### config.mk
export PLATFORM = ihp-sg13g2
export DESIGN_NAME = clock_gen_sequencer
export DESIGN_NICKNAME = d
export VERILOG_FILES = /design/src/rtl/clock_gen_sequencer.sv
export SDC_FILE = /design/constraint.sdc
export NUM_CORES = 1
export LEC_CHECK = 0
export ABC_AREA = 0
export BUFFER_PORTS_ARGS = -buffer_cell sg13g2_buf_2
export CAP_MARGIN = 20
export CORE_MARGIN = 35
export CORE_UTILIZATION = 25
export DETAILED_ROUTE_END_ITERATION = 8
export GPL_TIMING_DRIVEN = 1
export PLACE_DENSITY = 0.47
export SYNTH_ARGS = -nofsm -noshare
export SYNTH_HDL_FRONTEND = slang
export SYNTH_SLANG_ARGS = --single-unit
### constraint.sdc
create_clock -name clk -period 3.4 [get_ports clk]
set_input_delay 0.68 -clock clk [delete_from_list [all_inputs] [get_ports clk]]
set_output_delay 0.68 -clock clk [all_outputs]
set_load 0.02 [all_outputs]
### src/rtl/clock_gen_sequencer.sv
// Control-plane sequencer for the clock generation datapath: validates and shadows
// the requested config, derives compare thresholds and sequences the generator.
module clock_gen_sequencer #(
  parameter int COUNTER_WIDTH  = 16,
  parameter int PREEMPT_CYCLES = 8,
  parameter int VIOL_WIDTH     = 8
) (
  input  logic                     clk,
  input  logic                     rst_n,
  input  logic                     clk_en_i,
  input  logic                     cfg_valid_i,
  output logic                     cfg_ready_o,
  input  logic [COUNTER_WIDTH-1:0] cfg_half_rate_i,
  input  logic                     cfg_polarity_i,
  input  logic                     start_i,
  input  logic                     stop_i,
  output logic                     error_o,
  output logic                     running_o,
  output logic [2:0]               state_o,
  output logic                     set_polarity_o,
  output logic                     starting_polarity_o,
  output logic                     generation_en_o,
  input  logic                     busy_i,
  output logic [COUNTER_WIDTH-1:0] expected_half_rate_minus_two_o,
  output logic [COUNTER_WIDTH-1:0] expected_quarter_rate_minus_one_o,
  output logic [COUNTER_WIDTH-1:0] preemptive_half_rate_minus_one_o,
  output logic [COUNTER_WIDTH-1:0] preemptive_quarter_rate_minus_one_o,
  input  logic                     pause_start_violation_i,
  input  logic                     pause_stop_violation_i,
  output logic [VIOL_WIDTH-1:0]    violation_count_o
);

  typedef enum logic [2:0] {
    IDLE  = 3'd0,
    LOAD  = 3'd1,
    RUN   = 3'd2,
    DRAIN = 3'd3
  } state_e;

  localparam logic [COUNTER_WIDTH-1:0] MIN_HALF = COUNTER_WIDTH'(2 * PREEMPT_CYCLES + 2);
  localparam logic [COUNTER_WIDTH-1:0] PREEMPT  = COUNTER_WIDTH'(PREEMPT_CYCLES);
  localparam logic [COUNTER_WIDTH-1:0] ONE      = COUNTER_WIDTH'(1);
  localparam logic [COUNTER_WIDTH-1:0] TWO      = COUNTER_WIDTH'(2);

  state_e                   state_q, state_d;
  logic [COUNTER_WIDTH-1:0] half_q, half_d;
  logic                     pol_q, pol_d;
  logic                     loaded_q, loaded_d;
  logic                     pending_q, pending_d;
  logic                     drain_seen_q, drain_seen_d;
  logic                     error_q, error_d;
  logic                     start_pol_q, start_pol_d;
  logic [COUNTER_WIDTH-1:0] exp_half_q, exp_half_d;
  logic [COUNTER_WIDTH-1:0] exp_quarter_q, exp_quarter_d;
  logic [COUNTER_WIDTH-1:0] pre_half_q, pre_half_d;
  logic [COUNTER_WIDTH-1:0] pre_quarter_q, pre_quarter_d;
  logic [VIOL_WIDTH-1:0]    viol_q, viol_d;

  logic                     cfg_hs;
  logic                     cfg_legal;
  logic [COUNTER_WIDTH-1:0] quarter;
  logic [1:0]               viol_inc;
  logic [VIOL_WIDTH:0]      viol_sum;

  always_ff @(posedge clk or negedge rst_n) begin
    if (!rst_n) begin
      state_q       <= IDLE;
      half_q        <= '0;
      pol_q         <= 1'b0;
      loaded_q      <= 1'b0;
      pending_q     <= 1'b0;
      drain_seen_q  <= 1'b0;
      error_q       <= 1'b0;
      start_pol_q   <= 1'b0;
      exp_half_q    <= '0;
      exp_quarter_q <= '0;
      pre_half_q    <= '0;
      pre_quarter_q <= '0;
      viol_q        <= '0;
    end else if (clk_en_i) begin
      state_q       <= state_d;
      half_q        <= half_d;
      pol_q         <= pol_d;
      loaded_q      <= loaded_d;
      pending_q     <= pending_d;
      drain_seen_q  <= drain_seen_d;
      error_q       <= error_d;
      start_pol_q   <= start_pol_d;
      exp_half_q    <= exp_half_d;
      exp_quarter_q <= exp_quarter_d;
      pre_half_q    <= pre_half_d;
      pre_quarter_q <= pre_quarter_d;
      viol_q        <= viol_d;
    end else begin
      error_q       <= 1'b0;
    end
  end

  always_comb begin
    cfg_ready_o = (state_q == IDLE) || ((state_q == RUN) && !pending_q);
    cfg_hs      = cfg_valid_i && cfg_ready_o && clk_en_i;
    cfg_legal   = (cfg_half_rate_i >= MIN_HALF);

    state_d      = state_q;
    half_d       = half_q;
    pol_d        = pol_q;
    loaded_d     = loaded_q;
    pending_d    = pending_q;
    error_d      = 1'b0;
    drain_seen_d = (state_q == DRAIN);

    if (cfg_hs && cfg_legal) begin
      half_d   = cfg_half_rate_i;
      pol_d    = cfg_polarity_i;
      loaded_d = 1'b1;
    end
    if (cfg_hs && !cfg_legal) begin
      error_d = 1'b1;
    end

    case (state_q)
      IDLE: begin
        if (start_i && !stop_i) begin
          if (loaded_q) state_d = LOAD;
          else          error_d = 1'b1;
        end
      end
      LOAD: begin
        pending_d = 1'b0;
        state_d   = RUN;
      end
      RUN: begin
        // A config landing in RUN leaves immediately so the generator stops one cycle later.
        if (stop_i) begin
          state_d   = DRAIN;
          pending_d = 1'b0;
        end else if (pending_q || (cfg_hs && cfg_legal)) begin
          state_d   = DRAIN;
          pending_d = 1'b1;
        end
      end
      DRAIN: begin
        if (start_i) pending_d = 1'b1;
        // busy_i lags enable by a cycle, so the first DRAIN cycle never looks at it.
        if (drain_seen_q && !busy_i) begin
          state_d = pending_d ? LOAD : IDLE;
        end
      end
      default: state_d = IDLE;
    endcase
  end

  always_comb begin
    quarter       = half_q >> 1;
    start_pol_d   = start_pol_q;
    exp_half_d    = exp_half_q;
    exp_quarter_d = exp_quarter_q;
    pre_half_d    = pre_half_q;
    pre_quarter_d = pre_quarter_q;
    if (state_q == LOAD) begin
      start_pol_d   = pol_q;
      exp_half_d    = half_q - TWO;
      exp_quarter_d = quarter - ONE;
      pre_half_d    = half_q - PREEMPT - ONE;
      pre_quarter_d = quarter - PREEMPT - ONE;
    end

    viol_inc = {1'b0, pause_start_violation_i} + {1'b0, pause_stop_violation_i};
    viol_sum = {1'b0, viol_q} + {{(VIOL_WIDTH - 1){1'b0}}, viol_inc};
    viol_d   = viol_sum[VIOL_WIDTH] ? '1 : viol_sum[VIOL_WIDTH-1:0];
  end

  always_comb begin
    state_o                             = state_q;
    running_o                           = (state_q == RUN);
    generation_en_o                     = (state_q == RUN);
    set_polarity_o                      = (state_q == LOAD) && clk_en_i;
    error_o                             = error_q;
    starting_polarity_o                 = start_pol_q;
    expected_half_rate_minus_two_o      = exp_half_q;
    expected_quarter_rate_minus_one_o   = exp_quarter_q;
    preemptive_half_rate_minus_one_o    = pre_half_q;
    preemptive_quarter_rate_minus_one_o = pre_quarter_q;
    violation_count_o                   = viol_q;
  end

endmodule

Word level (Yosys, flattened, before mapping). Index checks and enable logic that the tools add are counted.

Eq/ne operators: 7. Order comparisons: 1. Add/sub/neg operators: 8. Multiplexer cells: 18. Reduce and logical (&&, ||, !) cells: 20.

Operators with widths (number): 16-bit by 1-bit subtractor with 16-bit output, second input constant (2); 16-bit by 5-bit >= comparator with 1-bit output, second input constant (1); 15-bit by 1-bit subtractor with 16-bit output, second input constant (1); 15-bit by 4-bit subtractor with 16-bit output, second input constant (1); 16-bit by 2-bit subtractor with 16-bit output, second input constant (1); 16-bit by 4-bit subtractor with 16-bit output, second input constant (1); 3-bit 2-to-1 mux (5); 3-bit one-hot mux with 4 select lines (1); 1-bit 2-to-1 mux (10); 8-bit by 2-bit adder with 9-bit output (1); 1-bit logical AND (8); 8-bit 2-to-1 mux (1); 3-bit by 2-bit == test with 1-bit output, second input constant (2); 5-bit AND reduction (1); 1-bit logical NOT (4); 2-bit by 1-bit != test with 1-bit output, second input constant (2); 2-bit AND reduction (2); 3-bit by 1-bit == test with 1-bit output, second input constant (1); 3-bit logical NOT (1); 3-bit by 2-bit != test with 1-bit output, second input constant (1); 1-bit one-hot mux with 3 select lines (1); 3-bit AND reduction (1); 3-bit nonzero test (1); 1-bit by 1-bit adder with 2-bit output (1); other kinds (2) (3).

Flip-flop bits (word level): 97. Logic and storage cells: 67.

Longest topological paths before layout. Gate-level depths: netlist of the first run.

Depth after elaboration: 11. Mapped depth: 8.

Worst setup path after synthesis of the first run. Ideal clock, no wire load.

Path kind: in2out. Start point: input port clk_en_i. End point: output port set_polarity_o. Arrival time: 1.223 ns. Stages: 5. Buffers on the path: 2. Data required time: 2.720 ns. Path slack: 1.497 ns. Cells stage by stage: buf_1 nand2_1 or2_1 buf_1 inv_1.

Longest elaborated chain between the ends: 1.

Ends and longest elaborated chain: start, declared (line 10) `input logic clk_en_i,`; 1-bit logical AND (line 177) `set_polarity_o = (state_q == LOAD) && clk_en_i;`; end, declared (line 20) `output logic set_polarity_o,`.

No other way between the ends.

Final worst setup path of the first run. Ends and elaborated chain as after synthesis.

==> impl_metrics.json, run 1 <==
{
  "status": "finished with violations",
  "violations": "max-fanout violations",
  "syn_inst": 416,
  "drtAntennaViolNets": 0,
  "path_common_cell": "buf_2",
  "drv_fanout": 1,
  "grt_use_metal4": 0,
  "gr-usage-metal3": 0.07270,
  "power.total_mw": 4.236,
  "place_hpwl_um": 14600,
  "pin_count": 107,
  "drv_slew": 0,
  "crit_fanout": 6,
  "globalplace.congestion": 0.5375,
  "p_comb_frac": 0.289,
  "antenna_cells": 0,
  "start_kind": "primary input",
  "synth.ff_latch_count": 78,
  "power_density_mw_per_mm2": 491.0,
  "postCtsResizedCells": 0,
  "syn_area_per_cell_um2": 16.84,
  "nNetsFinal": 559,
  "hold_violations": 0,
  "wl_metal3_um": 8360,
  "tns_ns": 0,
  "synth_top_flop_cell": "dfrbpq_1",
  "slew_headroom": 0.8444,
  "rsz0062_at_grt": "false",
  "use_metal2": 0.09656,
  "p_int_mw": 2.976,
  "layout_min_cycle_time_ns": 1.919,
  "synth_area_leaders": "dfrbpq_1 (55%), o21ai_1 (7.1%), nand2_1 (5.6%), buf_1 (4.4%), a21oi_1 (3.0%)",
  "netlist.top_cell.by_area": "dfrbpq_1",
  "cts_tree": "done",
  "grt_max_degree": 17,
  "worst-path-buf-inv": 3,
  "fmax_ghz": 0.5212,
  "wire_per_inst_um": 32.63,
  "firstDrtPassIters": 4,
  "post-route-period-util": 0.5643,
  "core-area_mm2": 0.02715,
  "synth_top_area_frac": 0.5456,
  "cts_buffers": 17,
  "num_tap_cells": 0,
  "clock-sinks": 78,
  "skew_ns": 0.01107,
  "ys_types": 28,
  "cp_cell_sequence": "buf_2, nand2_1, or2_1, inv_1, buf_2",
  "dieArea_mm2": 0.05635,
  "grt-busiest-layer": "Metal2",
  "cts_max_level": 4,
  "arrival_ns": 1.24,
  "cts_setup_buffers": 0,
  "vdd_drop_max_uv": 4374,
  "seqPwrFrac": 0.475,
  "synthesis.area_mm2": 0.007004,
  "vias": 3088,
  "final_cell_mix": "buf_2 (105), dfrbpq_1 (78), o21ai_1 (55)",
  "port_buffers": 105,
  "dieHeight_um": 237.4,
  "syn_to_final_growth_pct": 23.19,
  "metal4_length_um": 42,
  "track_usage": 0.04177,
  "clkPwrFrac": 0.236,
  "drive_gt1_frac": 0.2326,
  "die_w_um": 237.4,
  "maxCapViolations": 0,
  "cp_slowest_stage_delay_ns": 0.18,
  "crit_required_ns": 2.72,
  "ys_warn_count": 1,
  "cts_root_buffer": "buf_8",
  "vias_per_cell": 5.794,
  "grt_pass1_vias": 3357,
  "grt_pass1_wl_um": 25290,
  "fp-row-count": 43,
  "cts_max_path_buffers": 2,
  "clk_latency_ns": 0.30,
  "final_common_cell": "buf_2",
  "p_leak_nw": 1205,
  "p_sw_mw": 1.259,
  "grt_overflow_total": 0,
  "path_class": "primary input to output port",
  "ys_seq_area_frac": 0.5456,
  "drcViolationCount": 0,
  "clk_pin_slew_ns": 0.03,
  "hp-class": "register to register",
  "tightest_slew_ns": 0.3901,
  "hold_buffers": 0,
  "p_sw_frac": 0.2972,
  "syn_nets": 442,
  "cp_top_family": "buffers and inverters",
  "initial_core_util": 0.2580,
  "drt-metal2-wl_um": 8987,
  "crit_slowest_cell": "or2_1",
  "wirelength_um": 17390,
  "worst_setup_path_end_kind": "output port",
  "drt_iter0_drc": 120,
  "setup_viol": 0,
  "antenna_found_initial": 0
}
sequential cells by signal, indices dropped and copies added (netlist names):
register,count
drain_seen_q,1
error_o,1
expected_half_rate_minus_two_o,15
expected_quarter_rate_minus_one_o,2
half_q,16
loaded_q,1
pending_q,1
pol_q,1
preemptive_half_rate_minus_one_o,16
preemptive_quarter_rate_minus_one_o,13
starting_polarity_o,1
state_o,2
violation_count_o,8
metrics by stage:
stage	worst slack (ns)	hold WS (ns)	instance area, µm²	util	instances
2_1_floorplan	1.497	0.2741	7004	-	416
3_3_place_gp	1.375	0.2737	7867	0.2898	514
3_5_place_dp	1.383	0.2770	7867	0.2898	514
4_1_cts	1.468	0.2847	8627	0.3178	533
5_1_grt	1.406	0.3017	8627	0.3178	533
6_report	1.481	0.2826	8627	0.3178	533
power by group through the flow:
stage                     Clock, mW  Combinational (mW)  Sequential, mW
after floorplan                   0               0.664            2.11
after global placement            0                1.27            2.03
after detailed placement          0                1.27            2.04
after CTS                      1.02                1.27            2.03
after global routing           1.06                1.38            2.07
final                         0.999                1.22            2.01
path summary, 6_finish.rpt:
kind,depth (start not counted),end,slack (ns),startpoint
setup / recovery,5,set_polarity_o,1.48,clk_en_i
hold / removal,2,preemptive_quarter_rate_minus_one_o[14],0.28,preemptive_quarter_rate_minus_one_o[14]
setup reg to reg,7,preemptive_half_rate_minus_one_o[10],1.87,half_q[1]
hold reg to reg,2,preemptive_quarter_rate_minus_one_o[14],0.28,preemptive_quarter_rate_minus_one_o[14]
max in group asynchronous,4,preemptive_quarter_rate_minus_one_o[4],1.96,rst_n
min in group asynchronous,1,violation_count_o[7],0.61,rst_n
per-layer routing:
| layer | vias up | part of all wire |
|---|---|---|
| Metal4 | 0 | 0.0024 |
| Metal3 | 14 | 0.48 |
| Metal2 | 1387 | 0.52 |
| Metal1 | 1687 | - |
| Metal5 | - | 0 |
Yosys cell counts (9+ instances only):
| cell type | instances |
|---|---|
| dfrbpq_1 | 78 |
| o21ai_1 | 55 |
| nand2_1 | 54 |
| buf_1 | 42 |
| inv_1 | 25 |
| a21oi_1 | 23 |
| nor2_1 | 14 |
| xnor2_1 | 14 |
| a22oi_1 | 13 |
| nor3_1 | 13 |
| xor2_1 | 13 |
| mux2_1 | 11 |
| nand3_1 | 11 |
| nor2b_1 | 9 |
cell families (layout without fill, tap and decap cells):
family                 after synthesis  in the layout  synth area share
AO/OA/AOI/OAI                       96             96            0.1302
XOR/XNOR                            27             27           0.05596
buffers and inverters               68            185           0.06943
flip-flops                          78             78            0.5456
multiplexers                        11             11           0.02850
other                                1              1          0.001036
AND/OR/NAND/NOR                    135            135            0.1692
worst register-to-register path: stages (launching register included):
cell	delay [ns]
dfrbpq_1	0.17
buf_1	0.17
or3_1	0.22
a21oi_1	0.26
buf_1	0.21
nand3_1	0.14
xor2_1	0.13
o21ai_1	0.09
final cells by class:
cell class	count	area, µm²
repair buffers	141	1214
fillers	1815	18520
clock inverters	2	10.89
multi-input cells	269	2689
clock buffers	17	749.3
tie cells	1	7.258
flip-flops and latches	78	3821
inverters	25	136.1
Power figures use the tool's default switching activity.
==> run 2: changes to the inputs <==
clock period = 1.8 ns   (was 3.4 ns; I/O delays follow)
==> impl_metrics.json, run 2 (synthesis results as in run 1) <==
{
  "grt_pass1_wl_um": 25520,
  "layout_min_cycle_time_ns": 1.493,
  "num-fill-cells": 1827,
  "core-area_mm2": 0.02715,
  "final_cell_mix": "buf_2 (110), dfrbpq_1 (78), o21ai_1 (55)",
  "crit_required_ns": 1.44,
  "hold_violations": 0,
  "multi_input_area_mm2": 0.002689,
  "p_sw_frac": 0.2979,
  "clock-sinks": 78,
  "port_buffers": 105,
  "setup_viol": 0,
  "cts_max_level": 4,
  "grt_overflow_total": 0,
  "syn_to_final_growth_pct": 24.46,
  "track_usage": 0.04218,
  "arrival_ns": 1.13,
  "maxCapViolations": 0,
  "wire_per_inst_um": 32.37,
  "power.total_mw": 8.040,
  "pin_count": 107,
  "dieArea_mm2": 0.05635,
  "status": "finished with violations",
  "p_leak_nw": 1198,
  "cts_buffers": 17,
  "drcViolationCount": 0,
  "crit_fanout": 7,
  "firstDrtPassIters": 4,
  "die_w_um": 237.4,
  "cts_root_buffer": "buf_8",
  "hold_slack_ns": 0.2658,
  "final_cell_area_mm2": 0.008716,
  "power_density_mw_per_mm2": 922.4,
  "clkPwrFrac": 0.234,
  "post-route-util": 0.3210,
  "clk_latency_ns": 0.30,
  "drv_fanout": 1,
  "tns_ns": 0,
  "grt_max_degree": 17,
  "cts_max_path_buffers": 2,
  "vdd_drop_max_uv": 17840,
  "wirelength_um": 17610,
  "dieHeight_um": 237.4,
  "hp-class": "primary input to register",
  "antenna_cells": 0,
  "register_area_mm2": 0.003821,
  "globalplace.congestion": 0.5410,
  "skew_ns": 0.01193,
  "antenna_found_initial": 0,
  "grt_pass1_vias": 3402,
  "clk_pin_slew_ns": 0.03,
  "initial_core_util": 0.2580,
  "p_comb_frac": 0.292,
  "drive_gt1_frac": 0.2371,
  "cts_setup_buffers": 0,
  "p_sw_mw": 2.395,
  "drt_iter0_drc": 103,
  "violations": "max-fanout violations",
  "rsz0062_at_grt": "false",
  "slew_headroom": 0.8678,
  "drtAntennaViolNets": 0,
  "drv_slew": 0,
  "post-route-period-util": 0.8296,
  "cts_tree": "done",
  "start_kind": "register",
  "fmax_ghz": 0.6696,
  "postCtsResizedCells": 0,
  "vias": 3183,
  "worst_setup_path_end_kind": "output port",
  "fp-row-count": 43,
  "seqPwrFrac": 0.474,
  "tightest_slew_ns": 0.3314,
  "num_tap_cells": 0,
  "nNetsFinal": 570,
  "final_common_cell": "buf_2",
  "place_hpwl_um": 14850,
  "path_class": "register to output port",
  "hold_buffers": 0,
  "vias_per_cell": 5.851,
  "p_int_mw": 5.644,
  "placedInstanceArea_mm2": 0.007956
}
[run 2: cell count changes in the layout (fill, tap and decap cells not counted), sizes merged]
cell  before  now
buf      158  169
[run 2: critical path: stages, from the launching register on]
cell and delay, ns:
dfrbpq_1 0.23, buf_1 0.16, nor2b_1 0.28, buf_2 0.17
[run 2: power groups by stage]
| stage | registers [mW] | logic, mW | clock network (mW) |
|---|---|---|---|
| finish | 3.81 | 2.35 | 1.88 |
| global route | 3.91 | 2.64 | 1.99 |
| CTS | 3.83 | 2.45 | 1.92 |
| detailed placement | 3.85 | 2.44 | 0 |
| global placement | 3.83 | 2.44 | 0 |
| floorplan | 3.99 | 1.25 | 0 |
[run 2: stage by stage]
stage	setup slack [ns]	cells
CTS	0.2702	544
global route	0.2071	544
detailed placement	0.2747	525
floorplan	0.4423	416
finish	0.3066	544
global placement	0.2921	525
[run 2: routing by layer]
| metal | global-route usage | vias up | wire length (µm) |
|---|---|---|---|
| Metal5 | 0 | - | 6 |
| Metal4 | 0 | 2 | 231 |
| Metal3 | 0.07479 | 27 | 8645 |
| Metal2 | 0.09579 | 1446 | 8726 |
| Metal1 | - | 1708 | - |
[run 2: final timing paths]
path	from	end	slack (ns)	cells past startpoint
min	cfg_half_rate_i[3]	half_q[3]	0.27	2
min reg2reg	preemptive_half_rate_minus_one_o[15]	preemptive_half_rate_minus_one_o[15]	0.28	2
max reg2reg	half_q[8]	preemptive_quarter_rate_minus_one_o[12]	0.42	7
min in group asynchronous	rst_n	violation_count_o[7]	0.29	1
max	state_o[1]	generation_en_o	0.31	3
max in group asynchronous	rst_n	error_o	0.98	3
[run 2: area by class of cell]
cell class | count | area share
clock buffers | 17 | 0.08597
clock inverters | 2 | 0.001249
inverters | 25 | 0.01561
multi-input cells | 269 | 0.3085
flip-flops and latches | 78 | 0.4384
tie cells | 1 | 0.0008326
repair buffers | 152 | 0.1495
